This design was run with modified .lib files in place of the original ASAP7 PDK's. Gate delays, capacitances and power were changed (see the excerpt below), so these are not the results of the original ASAP7. The PDK's .lef, .gds and wire RC files are unchanged.

<file path="config.mk">
export PLATFORM = asap7
export DESIGN_NAME = serial_par_align
export DESIGN_NICKNAME = d
export VERILOG_FILES = /design/src/rtl/serial_par_align_pkg.sv /design/src/rtl/serial_par_align_comma_detect.sv /design/src/rtl/serial_par_align.sv
export SDC_FILE = /design/constraint.sdc
export NUM_CORES = 1
export LEC_CHECK = 0
export BC_NLDM_LIB_FILES = /design/modified/asap7sc7p5t_AO_RVT_FF_nldm_211120.lib /design/modified/asap7sc7p5t_INVBUF_RVT_FF_nldm_220122.lib /design/modified/asap7sc7p5t_OA_RVT_FF_nldm_211120.lib /design/modified/asap7sc7p5t_SIMPLE_RVT_FF_nldm_211120.lib /design/modified/asap7sc7p5t_SEQ_RVT_FF_nldm_220123.lib
export BUFFER_PORTS_ARGS = -buffer_cell BUFx2_ASAP7_75t_R
export CAP_MARGIN = 20
export CORE_AREA = 1.2 1.2 7.6 7.2
export CORNER = BC
export CTS_CLUSTER_DIAMETER = 15
export DETAILED_ROUTE_END_ITERATION = 7
export DIE_AREA = 0 0 8.8 8.4
export GPL_TIMING_DRIVEN = 0
export PLACE_DENSITY = 0.76
export SETUP_SLACK_MARGIN = 2.0
export SLEW_MARGIN = 0
export SYNTH_ARGS = -nofsm -noshare
export SYNTH_HDL_FRONTEND = slang
export SYNTH_SLANG_ARGS = --single-unit
</file>
<file path="constraint.sdc">
# times in ps, capacitances in fF
create_clock -name clk -period 210 [get_ports clk]
set_input_delay 10.5 -clock clk [delete_from_list [all_inputs] [get_ports clk]]
set_output_delay 10.5 -clock clk [all_outputs]
set_load 2 [all_outputs]
</file>
<file path="src/rtl/serial_par_align_pkg.sv">
// Shared constants and state encoding for the serial lane aligner.
package serial_par_align_pkg;

    localparam logic [7:0] COM = 8'hBC;
    localparam logic [7:0] IDL = 8'h7C;

    typedef enum logic [1:0] {
        SEARCH  = 2'd0,
        LOCKING = 2'd1,
        ACTIVE  = 2'd2
    } state_t;

endpackage

</file>
<file path="src/rtl/serial_par_align_comma_detect.sv">
// Combinational COM / IDL match on the current 8-bit window.
module comma_detect
    import serial_par_align_pkg::*;
(
    input  logic [7:0] window,
    output logic       is_com,
    output logic       is_idl
);

    assign is_com = (window == COM);
    assign is_idl = (window == IDL);

endmodule

</file>
<file path="src/rtl/serial_par_align.sv">
// Serial-to-parallel byte aligner: locks on four consecutive COM bytes, then emits payload.
// Optional byte_cnt output is enabled with the SERPAR_BYTE_CNT_EN macro.
module serial_par_align
    import serial_par_align_pkg::*;
(
    input  logic       clk,
    input  logic       reset,
    input  logic       data_in,
    output logic [7:0] data_out,
    output logic       valid_out,
`ifdef SERPAR_BYTE_CNT_EN
    output logic       active_out,
    output logic [7:0] byte_cnt
`else
    output logic       active_out
`endif
);

    state_t     state, state_next;
    logic [6:0] sr;
    logic [7:0] w;
    logic [2:0] cnt, cnt_next;
    logic [2:0] bc_cnt, bc_next;
    logic [7:0] data_next;
    logic       valid_next;
    logic       is_com, is_idl;
    logic       boundary;

    // Only the low 7 bits of the shift register ever reach the window.
    assign w        = {sr, data_in};
    assign boundary = (cnt == 3'd7);

    comma_detect u_comma_detect (
        .window (w),
        .is_com (is_com),
        .is_idl (is_idl)
    );

`ifdef SERPAR_BYTE_CNT_EN
    logic [7:0] byte_cnt_next;
`endif

    always_comb begin
        state_next = state;
        cnt_next   = cnt;
        bc_next    = bc_cnt;
        data_next  = data_out;
        valid_next = valid_out;
`ifdef SERPAR_BYTE_CNT_EN
        byte_cnt_next = byte_cnt;
`endif
        case (state)
            SEARCH: begin
                if (is_com) begin
                    state_next = LOCKING;
                    cnt_next   = '0;
                    bc_next    = 3'd1;
                end
            end
            LOCKING: begin
                cnt_next = cnt + 3'd1;
                if (boundary) begin
                    if (!is_com) begin
                        state_next = SEARCH;
                        bc_next    = '0;
                    end else if (bc_cnt == 3'd3) begin
                        state_next = ACTIVE;
                        bc_next    = 3'd4;
                    end else begin
                        bc_next = bc_cnt + 3'd1;
                    end
                end
            end
            ACTIVE: begin
                cnt_next = cnt + 3'd1;
                if (boundary) begin
                    data_next  = w;
                    valid_next = !is_com && !is_idl;
`ifdef SERPAR_BYTE_CNT_EN
                    if (!is_com && !is_idl && byte_cnt != '1)
                        byte_cnt_next = byte_cnt + 8'd1;
`endif
                end
            end
            default: state_next = SEARCH;
        endcase
    end

    always_ff @(posedge clk) begin
        if (reset) begin
            state      <= SEARCH;
            sr         <= '0;
            cnt        <= '0;
            bc_cnt     <= '0;
            data_out   <= '0;
            valid_out  <= 1'b0;
            active_out <= 1'b0;
`ifdef SERPAR_BYTE_CNT_EN
            byte_cnt   <= '0;
`endif
        end else begin
            state      <= state_next;
            sr         <= w[6:0];
            cnt        <= cnt_next;
            bc_cnt     <= bc_next;
            data_out   <= data_next;
            valid_out  <= valid_next;
            active_out <= (state_next == ACTIVE);
`ifdef SERPAR_BYTE_CNT_EN
            byte_cnt   <= byte_cnt_next;
`endif
        end
    end

endmodule

</file>
<file path="asap7_excerpts/config.mk">
# Some lines of asap7/config.mk
# The design's config.mk overrides what is set with ?=.
export DONT_USE_CELLS          = *x1p*_ASAP7* *xp*_ASAP7*
export DONT_USE_CELLS          += SDF* ICG*
export IO_PLACER_H             ?= M4
export IO_PLACER_V             ?= M5
export PLACE_DENSITY ?= 0.60
export MIN_ROUTING_LAYER       ?= M2
export MIN_CLK_ROUTING_LAYER   ?= M4
export MAX_ROUTING_LAYER       ?= M7
</file>
<file path="asap7_excerpts/tech.lef">
# Some lines of asap7/lef/asap7_tech_1x_201209.lef
LAYER M2
  TYPE ROUTING ;
  DIRECTION HORIZONTAL ;
  WIDTH 0.018 ;
  PITCH 0.045 0.036 ;
END M2
LAYER M3
  TYPE ROUTING ;
  DIRECTION VERTICAL ;
  PITCH 0.036 ;
  WIDTH 0.018 ;
END M3
LAYER M4
  TYPE ROUTING ;
  DIRECTION HORIZONTAL ;
  PITCH 0.048 ;
  WIDTH 0.024 ;
END M4
LAYER M5
  TYPE ROUTING ;
  DIRECTION VERTICAL ;
  PITCH 0.048 ;
  WIDTH 0.024 ;
END M5
LAYER M6
  TYPE ROUTING ;
  DIRECTION HORIZONTAL ;
  PITCH 0.064 ;
  WIDTH 0.032 ;
END M6
LAYER M7
  TYPE ROUTING ;
  DIRECTION VERTICAL ;
  PITCH 0.064 ;
  WIDTH 0.032 ;
  TYPE ROUTING ;
  DIRECTION VERTICAL ;
END M7
# Some lines of asap7/lef/asap7sc7p5t_28_R_1x_220121a.lef
SITE asap7sc7p5t
  CLASS CORE ;
  SIZE 0.054 BY 0.270 ;
END asap7sc7p5t
</file>
<file path="asap7_excerpts/setRC.tcl">
# Some lines of asap7/setRC.tcl
# kohm/um and fF/um, for estimates until the routed wires are extracted.
set_layer_rc -layer M2 -resistance 4.62311E-02 -capacitance 1.84542E-01
set_layer_rc -layer M3 -resistance 3.63251E-02 -capacitance 1.53955E-01
set_layer_rc -layer M4 -resistance 2.03083E-02 -capacitance 1.89434E-01
set_layer_rc -layer M5 -resistance 1.93005E-02 -capacitance 1.71593E-01
set_layer_rc -layer M6 -resistance 1.18619E-02 -capacitance 1.76146E-01
set_layer_rc -layer M7 -resistance 1.25311E-02 -capacitance 1.47030E-01
set_wire_rc -signal -resistance 3.23151E-02 -capacitance 1.73323E-01
set_wire_rc -clock -resistance 5.13971E-02 -capacitance 1.44549E-01
</file>
<file path="asap7_excerpts/modified/cells.lib">
/* modified .lib (not the original values) */
/* An excerpt, not the whole library; the values are the modified ones that the flow read. It holds,
   for a selection of cell families, the type with the most total area after synthesis of run 1.
   Some cells of the worst setup path after layout of run 1 are included. Some of that path's arcs
   have their delay table, with only the index points near the path's slews and loads. Of an arc's
   conditions, only those that set its delay on the path are kept. The other tables are samples, cut
   to their first index points. All files have the units and conditions of the first. Everything
   else is left out. */
/* /design/modified/asap7sc7p5t_AO_RVT_FF_nldm_211120.lib (modified) */
library (asap7sc7p5t_AO_RVT_FF_nldm_211120) {
  delay_model : table_lookup;
  capacitive_load_unit (1,ff);
  leakage_power_unit : "1pW";
  time_unit : "1ps";
  voltage_unit : "1V";
  nom_voltage : 0.77;
  lu_table_template (delay_template_7x7_x1) {
    variable_1 : input_net_transition;
    variable_2 : total_output_net_capacitance;
  }
  cell (AO21x1_ASAP7_75t_R) {
    area : 0.08748;
    leakage_power () {
      value : 183.714;
    }
    pin (Y) {
      direction : output;
      function : "(A1 * A2) + (B)";
      max_capacitance : 46.08;
      timing () {
        related_pin : "A1";
        timing_sense : positive_unate;
        timing_type : combinational;
        cell_rise (delay_template_7x7_x1) {
          index_1 ("5, 10, 20");
          index_2 ("0.72, 1.44");
          values ( \
            "10.9519, 12.9723", \
            "11.7317, 13.7554", \
            "13.0228, 15.0835" \
          );
        }
      }
    }
    pin (A1) {
      direction : input;
      capacitance : 0.539407;
    }
    pin (A2) {
      direction : input;
      capacitance : 0.551731;
    }
    pin (B) {
      direction : input;
      capacitance : 0.551983;
    }
  }
}
/* /design/modified/asap7sc7p5t_INVBUF_RVT_FF_nldm_220122.lib (modified) */
library (asap7sc7p5t_INVBUF_RVT_FF_nldm_211120) {
  lu_table_template (delay_template_7x7_x1) {
    variable_1 : input_net_transition;
    variable_2 : total_output_net_capacitance;
  }
  power_lut_template (power_template_7x7_x1) {
    variable_1 : input_transition_time;
    variable_2 : total_output_net_capacitance;
  }
  cell (BUFx6f_ASAP7_75t_R) {
    area : 0.1458;
    leakage_power () {
      value : 628.841;
    }
    pin (Y) {
      direction : output;
      function : "A";
      max_capacitance : 184.32;
      timing () {
        related_pin : "A";
        timing_sense : positive_unate;
        timing_type : combinational;
        cell_fall (delay_template_7x7_x1) {
          index_1 ("5, 10, 20, 40");
          index_2 ("2.88, 5.76, 11.52, 23.04");
          values ( \
            "16.3269, 18.6102, 22.4472, 29.2538", \
            "18.7111, 20.9777, 24.843, 31.6359", \
            "23.0168, 25.3186, 29.113, 35.9022", \
            "29.1966, 31.626, 35.5964, 42.532" \
          );
        }
      }
      internal_power () {
        related_pin : "A";
        rise_power (power_template_7x7_x1) {
          index_1 ("5, 10, 20");
          index_2 ("2.88, 5.76");
          values ( \
            "0.877828, 0.913696", \
            "0.85637, 0.890191", \
            "0.846978, 0.871506" \
          );
        }
      }
    }
    pin (A) {
      direction : input;
      capacitance : 1.3065;
    }
  }
  cell (INVx1_ASAP7_75t_R) {
    area : 0.04374;
    leakage_power () {
      value : 57.0784;
    }
    pin (Y) {
      direction : output;
      function : "!A";
      max_capacitance : 46.08;
      timing () {
        related_pin : "A";
        timing_sense : negative_unate;
        timing_type : combinational;
        cell_rise (delay_template_7x7_x1) {
          index_1 ("5, 10");
          index_2 ("0.72, 1.44");
          values ( \
            "5.25102, 7.24765", \
            "6.74533, 8.94786" \
          );
        }
      }
    }
    pin (A) {
      direction : input;
      capacitance : 0.608507;
    }
  }
}
/* /design/modified/asap7sc7p5t_OA_RVT_FF_nldm_211120.lib (modified) */
library (asap7sc7p5t_OA_RVT_FF_nldm_211120) {
  lu_table_template (delay_template_7x7_x1) {
    variable_1 : input_net_transition;
    variable_2 : total_output_net_capacitance;
  }
  cell (OA211x2_ASAP7_75t_R) {
    area : 0.11664;
    leakage_power () {
      value : 127.449;
    }
    pin (Y) {
      direction : output;
      function : "(A1 * B * C) + (A2 * B * C)";
      max_capacitance : 92.16;
      timing () {
        related_pin : "C";
        timing_sense : positive_unate;
        timing_type : combinational;
        when : "(A1 * !A2 * B)";
        cell_rise (delay_template_7x7_x1) {
          index_1 ("10, 20");
          index_2 ("1.44, 2.88, 5.76");
          values ( \
            "31.0285, 35.2922, 42.3638", \
            "33.0389, 37.2805, 44.3367" \
          );
        }
      }
    }
    pin (A1) {
      direction : input;
      capacitance : 0.449168;
    }
    pin (A2) {
      direction : input;
      capacitance : 0.473448;
    }
    pin (B) {
      direction : input;
      capacitance : 0.362724;
    }
    pin (C) {
      direction : input;
      capacitance : 0.371227;
    }
  }
}
/* /design/modified/asap7sc7p5t_SIMPLE_RVT_FF_nldm_211120.lib (modified) */
library (asap7sc7p5t_SIMPLE_RVT_FF_nldm_250407) {
  lu_table_template (delay_template_7x7) {
    variable_1 : input_net_transition;
    variable_2 : total_output_net_capacitance;
  }
  power_lut_template (power_template_7x7) {
    variable_1 : input_transition_time;
    variable_2 : total_output_net_capacitance;
  }
  cell (AND2x2_ASAP7_75t_R) {
    area : 0.08748;
    cell_leakage_power : 148.965;
    leakage_power () {
      value : 148.965;
    }
    pin (Y) {
      direction : output;
      function : "(A * B)";
      max_capacitance : 92.16;
      timing () {
        related_pin : "A";
        timing_sense : positive_unate;
        timing_type : combinational;
        cell_rise (delay_template_7x7) {
          index_1 ("5, 10");
          index_2 ("1.44, 2.88");
          values ( \
            "18.6179, 21.8059", \
            "19.8606, 23.0455" \
          );
        }
      }
    }
    pin (A) {
      direction : input;
      capacitance : 0.706909;
    }
    pin (B) {
      direction : input;
      capacitance : 0.721264;
    }
  }
  cell (NAND2x1_ASAP7_75t_R) {
    area : 0.08748;
    cell_leakage_power : 102.962;
    leakage_power () {
      value : 102.962;
    }
    pin (Y) {
      direction : output;
      function : "(!A) + (!B)";
      max_capacitance : 46.08;
      timing () {
        related_pin : "B";
        timing_sense : negative_unate;
        timing_type : combinational;
        cell_rise (delay_template_7x7) {
          index_1 ("5, 10");
          index_2 ("0.72, 1.44");
          values ( \
            "6.97716, 9.30954", \
            "8.74033, 11.1064" \
          );
        }
      }
      internal_power () {
        related_pin : "B";
        rise_power (power_template_7x7) {
          index_1 ("5, 10");
          index_2 ("0.72, 1.44, 2.88");
          values ( \
            "0.347049, 0.379437, 0.409071", \
            "0.316529, 0.344629, 0.377313" \
          );
        }
      }
    }
    pin (A) {
      direction : input;
      capacitance : 0.938713;
    }
    pin (B) {
      direction : input;
      capacitance : 0.940078;
    }
  }
  cell (NOR2x1_ASAP7_75t_R) {
    area : 0.08748;
    cell_leakage_power : 94.0394;
    leakage_power () {
      value : 94.0394;
    }
    pin (Y) {
      direction : output;
      function : "(!A * !B)";
      max_capacitance : 46.08;
      timing () {
        related_pin : "A";
        timing_sense : negative_unate;
        timing_type : combinational;
        cell_rise (delay_template_7x7) {
          index_1 ("5, 10, 20");
          index_2 ("0.72, 1.44, 2.88");
          values ( \
            "7.89409, 10.0919, 14.3906", \
            "9.31204, 11.58, 15.9002", \
            "11.1388, 13.8429, 18.6433" \
          );
        }
      }
    }
    pin (A) {
      direction : input;
      capacitance : 0.947813;
    }
    pin (B) {
      direction : input;
      capacitance : 0.960645;
    }
  }
  cell (OR3x1_ASAP7_75t_R) {
    area : 0.08748;
    cell_leakage_power : 103.386;
    leakage_power () {
      value : 103.386;
    }
    pin (Y) {
      direction : output;
      function : "(A) + (B) + (C)";
      max_capacitance : 46.08;
      timing () {
        related_pin : "A";
        timing_sense : positive_unate;
        timing_type : combinational;
        cell_fall (delay_template_7x7) {
          index_1 ("10, 20, 40");
          index_2 ("1.44, 2.88, 5.76");
          values ( \
            "25.7068, 30.7331, 39.4537", \
            "29.0654, 34.092, 42.8162", \
            "34.4235, 39.5796, 48.4805" \
          );
        }
      }
    }
    pin (A) {
      direction : input;
      capacitance : 0.810582;
    }
    pin (B) {
      direction : input;
      capacitance : 0.760352;
    }
    pin (C) {
      direction : input;
      capacitance : 0.801372;
    }
  }
  cell (OR3x2_ASAP7_75t_R) {
    area : 0.10206;
    pin (Y) {
      direction : output;
      function : "(A) + (B) + (C)";
      max_capacitance : 92.16;
      timing () {
        related_pin : "C";
        timing_sense : positive_unate;
        timing_type : combinational;
        cell_fall (delay_template_7x7) {
          index_1 ("20, 40");
          index_2 ("2.88, 5.76");
          values ( \
            "35.3264, 40.8977", \
            "38.8864, 44.5371" \
          );
        }
      }
    }
    pin (A) {
      direction : input;
      capacitance : 0.811668;
    }
    pin (B) {
      direction : input;
      capacitance : 0.760286;
    }
    pin (C) {
      direction : input;
      capacitance : 0.797826;
    }
  }
  cell (XOR2x2_ASAP7_75t_R) {
    area : 0.16038;
    cell_leakage_power : 353.293;
    leakage_power () {
      value : 353.293;
    }
    pin (Y) {
      direction : output;
      function : "(A * !B) + (!A * B)";
      max_capacitance : 92.16;
      timing () {
        related_pin : "A";
        timing_sense : non_unate;
        timing_type : combinational;
        cell_rise (delay_template_7x7) {
          index_1 ("5, 10, 20");
          index_2 ("1.44, 2.88");
          values ( \
            "19.2461, 21.4001", \
            "20.4687, 22.6261", \
            "22.5949, 24.7541" \
          );
        }
      }
    }
    pin (A) {
      direction : input;
      capacitance : 1.04562;
    }
    pin (B) {
      direction : input;
      capacitance : 1.13583;
    }
  }
}
/* /design/modified/asap7sc7p5t_SEQ_RVT_FF_nldm_220123.lib (modified) */
library (asap7sc7p5t_SEQ_RVT_FF_nldm_220123) {
  lu_table_template (delay_template_7x7) {
    variable_1 : input_net_transition;
    variable_2 : total_output_net_capacitance;
  }
  power_lut_template (passive_power_template_7x1) {
    variable_1 : input_transition_time;
  }
  cell (DFFHQNx1_ASAP7_75t_R) {
    area : 0.2916;
    leakage_power () {
      value : 185.359;
    }
    pin (QN) {
      direction : output;
      function : "IQN";
      max_capacitance : 46.08;
      timing () {
        related_pin : "CLK";
        timing_sense : non_unate;
        timing_type : rising_edge;
        cell_fall (delay_template_7x7) {
          index_1 ("40, 80");
          index_2 ("1.44, 2.88, 5.76");
          values ( \
            "45.2729, 51.2165, 60.3441", \
            "50.602, 56.5424, 65.6781" \
          );
        }
      }
    }
    pin (CLK) {
      direction : input;
      capacitance : 0.52201;
      internal_power () {
        when : "(!D * !QN)";
        fall_power (passive_power_template_7x1) {
          index_1 ("5, 10");
          values ( \
            "0.620447, 0.615439" \
          );
        }
      }
    }
    pin (D) {
      direction : input;
      capacitance : 0.62135;
    }
    ff (IQN,IQNN) {
      clocked_on : "CLK";
      next_state : "!D";
    }
  }
}
</file>
Results with the modified .lib:
### The excerpt's cells in the synthesized netlist of run 1

Instances and area:

| cell | count | area of all instances (µm²) |
|---|---|---|
| DFFHQNx1 | 24 | 6.998 |
| BUFx6f | 10 | 1.458 |
| NAND2x1 | 14 | 1.225 |
| INVx1 | 24 | 1.050 |
| OA211x2 | 9 | 1.050 |
| NOR2x1 | 9 | 0.787 |
| AO21x1 | 8 | 0.700 |
| AND2x2 | 4 | 0.350 |
| OR3x1 | 4 | 0.350 |
| XOR2x2 | 2 | 0.321 |
| OR3x2 | 1 | 0.102 |
| types not in the excerpt (14) | 28 | 3.266 |
| all cells | 137 | 17.656 |

### Slew, load and delay along the final worst setup path of run 1

Loads are pin plus wire capacitance. Wire resistance can move a delay away from a plain table lookup.

| start of the path | value |
|---|---|
| path type | reg-to-reg |
| launch clock arrival | 52.4 ps |

Arc by arc:

| cell | arc | edge in and out | input wire delay (ps) | input transition (ps) | load capacitance (fF) | arc delay (ps) | arrival at the output (ps) |
|---|---|---|---|---|---|---|---|
| DFFHQNx1 | CLK->QN | rise->fall | 0.0 | 44.6 | 2.72 | 51.1 | 103.5 |
| OR3x2 | C->Y | fall->fall | 0.3 | 25.1 | 3.15 | 36.6 | 140.4 |
| OR3x1 | A->Y | fall->fall | 0.4 | 17.6 | 2.35 | 31.4 | 172.1 |
| BUFx6f | A->Y | fall->fall | 0.2 | 20.6 | 8.99 | 26.6 | 198.9 |
| BUFx6f | A->Y | fall->fall | 2.3 | 18.7 | 1.13 | 21.0 | 222.2 |
| NAND2x1 | B->Y | fall->rise | 0.1 | 6.6 | 0.44 | 6.6 | 228.9 |
| OA211x2 | C->Y | rise->rise | 0.0 | 12.6 | 0.74 | 29.5 | 258.4 |

| at the end point | value |
|---|---|
| arrival | 258.5 ps |
| data required time | 252.4 ps |
| slack | -6.1 ps |

Results with the modified .lib:
==> results of run 1 <==
==> cells by family (layout without fill, tap and decap cells) <==
family | Yosys count | after routing | synth area share (%)
and+or+nand+nor | 41 | 41 | 21.22
buffers and inverters | 40 | 59 | 17.75
AOI/OAI and AO/OA | 29 | 29 | 18.66
DFF | 24 | 24 | 39.64
xor gates and xnor gates | 3 | 3 | 2.725
==> cell usage after synthesis, drive strengths merged <==
| library cell | number |
|---|---|
| OR4 | 2 |
| OAI21 | 3 |
| OA21 | 2 |
| AOI221 | 1 |
| BUF | 16 |
| AO21 | 8 |
| XOR2 | 2 |
| INV | 24 |
| NOR2 | 9 |
| OR5 | 2 |
| AO221 | 3 |
| AND2 | 4 |
| OR2 | 2 |
| AOI21 | 3 |
| DFFHQN | 24 |
| NAND2 | 14 |
| AND3 | 1 |
| OA211 | 9 |
| XNOR2 | 1 |
| OR3 | 6 |
| AND4 | 1 |
==> layer usage <==
layer	part of all wire, %	up-vias	track usage, %
M1	-	473	-
M2	42	601	10.90
M3	48	48	9.559
M4	6.5	10	1.493
M5	3.3	0	1.914
M6	0	0	0
M7	0	-	0
==> cell type report <==
cell class | instances | area, µm²
Inverter | 24 | 1.064
Fill cell | 182 | 15.80
Clock inverter | 1 | 0.08748
Buffer | 6 | 0.7144
Clock buffer | 3 | 0.2187
Timing Repair Buffer | 25 | 2.129
Multi-Input combinational cell | 73 | 7.582
Tap cell | 42 | 1.225
Sequential cell | 24 | 6.998
==> critical path: stages (launching register included) <==
cell and delay [ps]:
DFFHQNx1 51, OR3x2 37, OR3x1 31, BUFx6f 27, BUFx6f 21, NAND2x1 7
OA211x2 29
==> cell usage in the layout (no fill, tap or decap), drive strengths merged <==
cell type and count:
AOI21 3, NOR2 9, OA21 2, AO221 3
OR3 6, DFFHQN 24, AND3 1, OR2 2
AO21 8, XOR2 2, OR4 2, AND2 4
XNOR2 1, OAI21 3, INV 25, BUF 34
OA211 9, AND4 1, AOI221 1, OR5 2
NAND2 14
==> flip-flops by register name (all words and copies together) (netlist names) <==
| signal | cells |
|---|---|
| active_out | 1 |
| valid_out | 1 |
| cnt | 3 |
| state | 1 |
| sr | 7 |
| bc_cnt | 3 |
| data_out | 8 |
==> repair_timing <==
| action | CTS | global route |
|---|---|---|
| hold buffers | 3 | 0 |
| resized for setup | 5 | 1 |
| pin swaps | 6 | 5 |
| setup buffers | 5 | 3 |
| endpoints found under the setup margin | 12 | 12 |
| gates cloned | 2 | 0 |
| endpoints found under the hold margin | 4 | 0 |
==> final timing paths <==
path               start     endpoint  slack (ps)  cells after the start
hold reg to reg    sr[0]        sr[1]          43                      1
setup / recovery  cnt[1]  data_out[1]          -6                      6
setup reg to reg  cnt[1]  data_out[1]          -6                      6
hold / removal     reset    bc_cnt[1]           4                      4
==> power by group <==
part | internal [µW] | switching [µW]
logic | 4.61 | 4.66
clock network | 31.3 | 57.5
registers | 147 | 0.981
==> per-stage QoR <==
stage               total power, µW  TNS (ps)
detailed placement            160.9    -280.7
floorplan                     158.5    -193.7
CTS                           245.9    -59.93
global route                  252.1    -28.70
finish                        246.0    -15.51
global placement              160.8    -273.2
==> results.py, run 1 <==
metrics = {
    "route": {
        "routed-via-count": 1132,
        "detail_route.first_pass.iterations": 3,
        "wl_m4_um": 18,
        "detail_route.drc_violations": 0,
        "drt_iter0_markers": 27,
        "vias_per_cell": 5.717,
        "post_drt_wl_per_cell_um": 1.394,
        "routed_wirelength_um": 276,
        "m3RoutedLength_um": 133,
        "routedLengthm2_um": 115,
        "ant_nets": 0,
    },
    "global_route": {
        "first_pass_grt_wire_length_um": 462,
        "track_usage_pct": 4.889,
        "globalRouteOverflowTotal": 0,
        "grt_pass1_vias": 1060,
        "largest_net_degree_at_the_start_of_global_routing": 15,
    },
    "cells_and_area": {
        "nNetsFinal": 160,
        "finish.cell_count_without_fillers": 198,
        "utilization_pct": 55.88,
        "layout-drive-gt1-share_pct": 37.82,
        "final_area_um2": 20.02,
        "syn2layout_area_growth_pct": 13.38,
        "diodes": 0,
    },
    "flow_run": {
        "drv.max_cap_violation_count": 0,
    },
    "die": {
        "rows": 21,
        "ios": 13,
        "die_h_um": 8.400,
        "design.die.area_um2": 73.92,
        "floorplan.die.width_um": 8.800,
        "floorplan.core_area_um2": 35.82,
        "start_util_pct": 49.29,
    },
    "clocking": {
        "clkSlewWorstSetupHoldPaths_ps": 45,
        "clk-insertion-delay-late_ps": 53,
        "htree_levels": 1,
        "tritoncts_num_sinks": 24,
        "cts_root_buf": "BUFx2",
        "cts_buffers": 3,
        "clk_path_buf_depth": 2,
        "tritoncts_clock_tree": "built",
    },
    "timing": {
        "slew_headroom_pct": 84.81,
        "layout_setup_ws_ps": -6.125,
        "slew_violations": 0,
        "clock.fmax_mhz": 4627,
        "timing.final.hold_violations": 0,
        "final.hold.worst_slack_ps": 3.919,
        "min_period_ps": 216.1,
        "setup-violations-final": 3,
        "clock_skew_ps": 4.515,
        "rsz_0062_raised_after_global_routing": "true",
        "worst_slew_pin_slew_ps": 48.62,
        "portion_of_the_clock_cycle_consumed_by_the_worst_path_in_the_final_layout_pct": 102.9,
    },
    "synth": {
        "synthTopCellsByArea": "DFFHQNx1, BUFx6f, NAND2x1",
        "ys_ff_latch": 24,
        "synth_area_leader_cell": "DFFHQNx1",
        "synth_warnings": 1,
        "syn_area_per_cell_um2": 0.1289,
        "mappedNetlistNets": 140,
        "ys_types": 25,
        "synth_largest_type_area_fraction_pct": 39.64,
        "synth-seq-area-share_pct": 39.64,
        "synthesis.area_um2": 17.66,
        "synth_cells": 137,
    },
    "pwr": {
        "power.leakage_uw": 0.02515,
        "cellPowerDensity_mw_per_mm2": 12290,
        "maximum_ir_drop_on_the_vdd_rail_mv": 3.987,
    },
    "critical_path": {
        "start_kind": "flop",
        "worstPathMaxFanout": 6,
        "criticalPathCategory": "reg -> reg",
        "crit_path_end_kind": "flop",
        "critical_path_arrival_ps": 259,
        "worst_ep_required_time_ps": 252,
    },
    "outcome": {
        "violations": "setup timing",
        "status": "finished, violations left",
    },
    "placement": {
        "numPortBuffers": 12,
        "dp_slack_ps": -32.69,
        "globalplace.congestion": 0.4706,
        "dpl.cell_count": 191,
        "post_dp_hpwl_um": 197.6,
        "dpl-instance-area_um2": 19.76,
    },
    "hold_path": {
        "min_path_type": "in -> reg",
    },
}
Power figures use the tool's default switching activity.
==> inputs of run 2 (changes only) <==
- BUFFER_PORTS_ARGS: -buffer_cell BUFx2_ASAP7_75t_R -> -buffer_cell BUFx4_ASAP7_75t_R
- CORE_AREA: 1.2 1.2 7.6 7.2 -> 1.2 1.2 7.5 7.1
- DIE_AREA: 0 0 8.8 8.4 -> 0 0 8.7 8.3
- GPL_ROUTABILITY_DRIVEN: unset -> 1
- PLACE_DENSITY: 0.76 -> 0.78
Results with the modified .lib:
==> run 2 against run 1 <==
Against the previous run:
- the run still ends with setup timing unresolved
- clock skew rose by 0.28 ps
- setup slack improved by 2.5 ps
- die area down 2.3%
- clock power down 2%
- highest routed layer unchanged
- sequential share of layout area is 0.43 points lower
- largest power group unchanged
==> results.py, run 2 (synthesis gave the netlist of run 1 again) <==
metrics = {
    "global_route": {
        "largest_net_degree_at_the_start_of_global_routing": 15,
        "grt_pass1_vias": 1075,
        "grt_use_m2_pct": 11.13,
        "first_pass_grt_wire_length_um": 470,
        "global_route.usage.m3_pct": 9.880,
        "track_usage_pct": 4.890,
        "grt_use_m4_pct": 1.629,
        "globalRouteOverflowTotal": 0,
        "globalRoute.busiestLayer": "M2",
    },
    "critical_path": {
        "critPathSlowestCell": "DFFHQNx1",
        "start_kind": "flop",
        "max_stage_delay_ps": 50,
        "crit_path_end_kind": "flop",
        "worstPathMaxFanout": 6,
        "r2r_start": "cnt[1]",
        "timing.critical_path.cells": "OR3x2 > OR3x1 > BUFx6f > BUFx6f > NAND2x1 > OA211x2",
        "startpoint": "cnt[1]",
        "crit-reg2reg-capture": "data_out[1]",
        "critical_path_arrival_ps": 255,
        "crit_path_frequent_cell": "BUFx6f",
        "worst_ep_required_time_ps": 252,
        "criticalPathCategory": "reg -> reg",
        "rr_worst_depth": 6,
        "rrSetupSlack_ps": -4,
    },
    "hold_path": {
        "hold_depth": 3,
        "min_path_type": "in -> reg",
        "min_delay_worst_endpoint": "sr[0]",
        "timing.hold.worst.start": "data_in",
    },
    "cells_and_area": {
        "largest-register": "data_out",
        "most-common-layout-cells": "DFFHQNx1, INVx1, NAND2x1",
        "largest_register_ffs": 8,
        "finish.cell_count_without_fillers": 196,
        "layout_commonest_cell": "DFFHQNx1",
        "biggestRegsByFlops": "data_out: 8 flops, sr: 7 flops",
        "nNetsFinal": 158,
        "syn2layout_area_growth_pct": 14.78,
        "layout-drive-gt1-share_pct": 37.01,
        "diodes": 0,
        "utilization_pct": 57.56,
        "fill_cells": 194,
    },
    "timing": {
        "clock_skew_ps": 4.793,
        "final.hold.worst_slack_ps": 3.695,
        "portion_of_the_clock_cycle_consumed_by_the_worst_path_in_the_final_layout_pct": 101.7,
        "worst_slew_pin_slew_ps": 49.39,
        "setup-violations-final": 3,
        "clock.fmax_mhz": 4681,
        "rsz_0062_raised_after_global_routing": "true",
        "timing.final.hold_violations": 0,
        "layout_setup_ws_ps": -3.617,
        "slew_violations": 0,
        "slew_headroom_pct": 84.57,
        "min_period_ps": 213.6,
    },
    "die": {
        "floorplan.die.width_um": 8.700,
        "ios": 13,
        "floorplan.core_area_um2": 35.21,
        "rows": 21,
        "die_h_um": 8.300,
        "design.die.area_um2": 72.21,
        "start_util_pct": 50.14,
    },
    "route": {
        "detail_route.first_pass.iterations": 2,
        "post_drt_wl_per_cell_um": 1.378,
        "detail_route.drc_violations": 0,
        "vias_per_cell": 5.735,
        "routed-via-count": 1124,
        "drt_iter0_markers": 28,
        "ant_nets": 0,
        "routed_wirelength_um": 270,
    },
    "clocking": {
        "htree_levels": 1,
        "clk-insertion-delay-late_ps": 53,
        "clkSlewWorstSetupHoldPaths_ps": 45,
        "tritoncts_num_sinks": 24,
        "tritoncts_clock_tree": "built",
        "cts_buffers": 3,
        "clk_path_buf_depth": 2,
        "cts_root_buf": "BUFx2",
    },
    "outcome": {
        "violations": "setup timing",
        "status": "finished, violations left",
    },
    "pwr": {
        "cellPowerDensity_mw_per_mm2": 12080,
        "power.leakage_uw": 0.02613,
        "design_power_total_uw": 244.9,
        "maximum_ir_drop_on_the_vdd_rail_mv": 4.540,
    },
    "placement": {
        "globalplace.congestion": 0.4702,
        "dpl.cell_count": 191,
        "post_dp_hpwl_um": 190.5,
        "numPortBuffers": 12,
    },
    "flow_run": {
        "drv.max_cap_violation_count": 0,
    },
}
-- run 2: worst max-delay path, delay by kind of cell (launching register included) --
kind	cells	cell delay (ps)
flops	1	50
buf+inv	2	48
compound gates	1	31
simple gates	3	72
-- run 2: power by group --
group	switching, µW	internal, µW	leakage [µW]
registers	0.934	147	0.00486
clock network	56.2	31.3	0.000429
logic	4.61	4.99	0.0208
-- run 2: layout make-up --
cell class | count | area [µm²] | area share [%]
buffer | 6 | 0.7144 | 3.525
clock inverter | 1 | 0.08748 | 0.4317
timing repair buffer | 23 | 2.377 | 11.73
inverter | 24 | 1.064 | 5.252
clock buffer | 3 | 0.2187 | 1.079
tap | 42 | 1.225 | 6.043
multi-input combinational | 73 | 7.582 | 37.41
sequential | 24 | 6.998 | 34.53
-- run 2: worst max path at each step --
stage / endpoint / slack, ps / depth (start not counted)
2_1_floorplan: data_out[0] / -23 / 7
3_3_place_gp: data_out[0] / -32 / 7
3_5_place_dp: data_out[6] / -33 / 7
4_1_cts: data_out[1] / -13 / 7
5_1_grt: data_out[1] / -9 / 6
6_report: data_out[1] / -4 / 6
-- run 2: timing repair --
| item | 4_1_cts | 5_1_grt |
|---|---|---|
| setup buffers | 6 | 1 |
| pin swaps | 8 | 1 |
| cloned | 2 | 0 |
| resized for setup | 7 | 3 |
| endpoints found under the setup margin | 12 | 13 |
| hold buffers | 2 | 0 |
| hold endpoints to repair | 3 | 0 |
-- run 2: metal layers --
layer	vias up	wire length [µm]
M7	-	0
M3	60	133
M4	9	18
M1	469	-
M2	586	111
M6	0	0
M5	0	6
-- run 2: stage by stage --
stage	cell area (µm²)	TNS, ps	setup WS (ps)
finish	20.27	-6.059	-3.617
global route	20.27	-21.08	-8.565
CTS	20.25	-34.26	-13.49
detailed placement	20.11	-289.7	-33.10
global placement	20.11	-270.6	-31.68
floorplan	17.66	-193.7	-22.70
==> inputs of run 3 (changes only) <==
- ABC_AREA: unset -> 1
- CORE_AREA: 1.2 1.2 7.5 7.1 -> 1.2 1.2 7.4 7
- DIE_AREA: 0 0 8.7 8.3 -> 0 0 8.6 8.2
- PLACE_DENSITY: 0.78 -> 0.79
Results with the modified .lib:
==> run 3 against run 2 <==
Against the previous run:
- die area is 2.3% lower
- routed wire length is 13% lower
- non-clock buffer count is 11 lower
- clock skew is 0.43 ps higher
- utilization is 3.5 points higher
- final cell count is 2.6% higher
- first-iteration DRC count is 79% lower
- register-to-register slack better by 42 ps
- the run now ends clean
- largest power group unchanged
- setup slack better by 42 ps
==> results.py, run 3 <==
metrics = {
    "synth": {
        "synth-seq-area-share_pct": 40.23,
        "compound_cell_area_share_of_the_yosys_netlist_pct": 23.13,
        "synthesis.area_um2": 17.39,
        "synth_largest_type_area_fraction_pct": 40.23,
        "ys_types": 17,
        "synth.cells.most_frequent": "DFFHQNx1, INVx1, AOI21x1",
        "ys_ff_latch": 24,
        "synthSimpleGateAreaFrac_pct": 24.31,
        "synth-async-reset-ratio_pct": 0,
        "mappedNetlistNets": 145,
        "synth_warnings": 1,
        "synth-adder-area-share_pct": 0,
        "synthTopCellsByArea": "DFFHQNx1, AOI21x1, NAND2x1",
        "yosys.area_share.xor_xnor_pct": 1.844,
        "syn_area_per_cell_um2": 0.1225,
        "combinational_family_with_the_most_area_after_synthesis": "simple AND/OR/NAND/NOR gates",
        "synth_cells": 142,
        "synth-main-ff-cell": "DFFHQNx1",
        "synth_area_leader_cell": "DFFHQNx1",
    },
    "route": {
        "drt_iter0_markers": 6,
        "detail_route.drc_violations": 0,
        "post_drt_wl_per_cell_um": 1.174,
        "routed-via-count": 1082,
        "ant_nets": 0,
        "detail_route.first_pass.iterations": 2,
        "vias_per_cell": 5.383,
        "routed_wirelength_um": 236,
    },
    "placement": {
        "dp_slack_ps": 43.20,
        "post_dp_hpwl_um": 190.6,
        "dpl-instance-area_um2": 19.68,
        "numPortBuffers": 11,
        "globalplace.congestion": 0.4704,
        "dpl.cell_count": 193,
    },
    "clocking": {
        "htree_levels": 1,
        "clk_path_buf_depth": 2,
        "cts_root_buf": "BUFx2",
        "clk-insertion-delay-late_ps": 54,
        "cts.hold.buffers_added": 4,
        "post_cts.resized_instances": 0,
        "cts_buffers": 3,
        "cts_post_setup_buffers_inserted": 0,
        "clkSlewWorstSetupHoldPaths_ps": 46,
        "tritoncts_num_sinks": 24,
        "tritoncts_clock_tree": "built",
    },
    "cells_and_area": {
        "largest_register_ffs": 8,
        "finish.cell_count_without_fillers": 201,
        "diodes": 0,
        "final_area_um2": 20.28,
        "largest-register": "data_out",
        "syn2layout_area_growth_pct": 16.60,
        "biggestRegsByFlops": "data_out: 8 flops, sr: 7 flops",
        "most-common-layout-cells": "INVx1, DFFHQNx1, AOI21x1",
        "nNetsFinal": 165,
        "layout-drive-gt1-share_pct": 22.98,
    },
    "global_route": {
        "globalRouteOverflowTotal": 0,
        "grt_use_m4_pct": 1.188,
        "globalRoute.busiestLayer": "M2",
        "first_pass_grt_wire_length_um": 422,
        "track_usage_pct": 4.511,
        "largest_net_degree_at_the_start_of_global_routing": 15,
        "grt_use_m2_pct": 10.01,
        "global_route.usage.m3_pct": 8.948,
        "grt_pass1_vias": 1017,
    },
    "critical_path": {
        "worst_ep_required_time_ps": 252,
        "criticalPathCategory": "reg -> reg",
        "crit_family": "simple AND/OR/NAND/NOR gates",
        "rr_worst_depth": 6,
        "max_stage_delay_ps": 51,
        "startpoint": "cnt[0]",
        "critical_path_buf_inv_count": 2,
        "r2r_start": "cnt[0]",
        "crit-reg2reg-capture": "data_out[2]",
        "timing.critical_path.cells": "NOR2x1 > NAND2x1 > INVx2 > NAND2x2 > INVx3 > AOI21x1",
        "rrSetupSlack_ps": 38,
        "critPathSlowestCell": "DFFHQNx1",
        "crit_path_end_kind": "flop",
        "start_kind": "flop",
        "critical_path_arrival_ps": 213,
        "worstPathMaxFanout": 10,
    },
    "die": {
        "ios": 13,
        "rows": 20,
        "design.die.area_um2": 70.52,
        "floorplan.core_area_um2": 33.24,
        "start_util_pct": 52.33,
        "die_h_um": 8.200,
        "floorplan.die.width_um": 8.600,
    },
    "timing": {
        "clock.fmax_mhz": 5830,
        "slew_violations": 0,
        "clock_skew_ps": 5.220,
        "setup-violations-final": 0,
        "portion_of_the_clock_cycle_consumed_by_the_worst_path_in_the_final_layout_pct": 81.67,
        "final.hold.worst_slack_ps": 0.6545,
        "timing.final.hold_violations": 0,
        "worst_slew_pin_slew_ps": 50.88,
        "tns_ps": 0,
        "layout_setup_ws_ps": 38.49,
        "rsz_0062_raised_after_global_routing": "false",
        "slew_headroom_pct": 84.10,
        "min_period_ps": 171.5,
    },
    "pwr": {
        "maximum_ir_drop_on_the_vdd_rail_mv": 3.827,
        "cellPowerDensity_mw_per_mm2": 12320,
        "power.leakage_uw": 0.02008,
    },
    "hold_path": {
        "hold_depth": 7,
        "min_path_type": "in -> reg",
        "min_delay_worst_endpoint": "cnt[2]",
        "timing.hold.worst.start": "reset",
    },
    "outcome": {
        "status": "finished, final reports clean",
    },
    "flow_run": {
        "drv.max_cap_violation_count": 0,
    },
}
## run 3: changes by cell type in the layout (fill, tap and decap cells not counted), sizes merged, moves of 3 or more
| cell | delta |
|---|---|
| NAND2 | +8 |
| INV | +8 |
| OA211 | -9 |
| BUF | -11 |
| OAI21 | -3 |
| AO221 | -3 |
| AND2 | -4 |
| AO21 | +4 |
| AOI211 | +3 |
| OR3 | -6 |
| NOR2 | +13 |
| AOI21 | +18 |
## run 3: worst max path at each step
| stage | to | depth (start not counted) |
|---|---|---|
| 2_1_floorplan | bc_cnt[2] | 7 |
| 3_3_place_gp | bc_cnt[0] | 8 |
| 3_5_place_dp | bc_cnt[1] | 8 |
| 4_1_cts | data_out[2] | 6 |
| 5_1_grt | data_out[3] | 6 |
| 6_report | data_out[2] | 6 |
## run 3: final cells by class
class / count / area [µm²]
sequential: 24 / 6.998
fill: 184 / 12.96
timing repair buffer: 15 / 1.414
buffer: 3 / 0.2770
tap: 40 / 1.166
multi-input combinational: 83 / 8.573
inverter: 32 / 1.545
clock inverter: 1 / 0.08748
clock buffer: 3 / 0.2187
## run 3: power by group
part	switching [µW]	total [µW]	internal, µW
Clock	57.0	88.4	31.4
Combinational	6.52	12.8	6.29
Sequential	1.69	149	147
Total	65.2	250	185
## run 3: cells by family (layout without fill, tap and decap cells)
family / Yosys count / after routing
buffers and inverters: 35 / 54
AO/OA/AOI/OAI: 36 / 36
flip-flops: 24 / 24
AND/OR/NAND/NOR: 45 / 45
XOR/XNOR: 2 / 2
## run 3: metrics by stage
| stage | util, % | total power, µW |
|---|---|---|
| 2_1_floorplan | - | 162.6 |
| 3_3_place_gp | 59.21 | 164.6 |
| 3_5_place_dp | 59.21 | 164.7 |
| 4_1_cts | 61.01 | 250.7 |
| 5_1_grt | 61.01 | 256.9 |
| 6_report | 61.01 | 249.9 |
## run 3: worst reg2reg max path: cells and delay by family (launching register included)
family / cells / stage delay (ps)
and+or+nand+nor: 3 / 65
DFF: 1 / 51
buffers and inverters: 2 / 33
AOI/OAI and AO/OA: 1 / 12
## run 3: routing by layer
| layer | vias to the layer above | routed length [µm] |
|---|---|---|
| M6 | 0 | 0 |
| M7 | - | 0 |
| M3 | 44 | 113 |
| M1 | 468 | - |
| M5 | 0 | 10 |
| M4 | 14 | 13 |
| M2 | 556 | 98 |
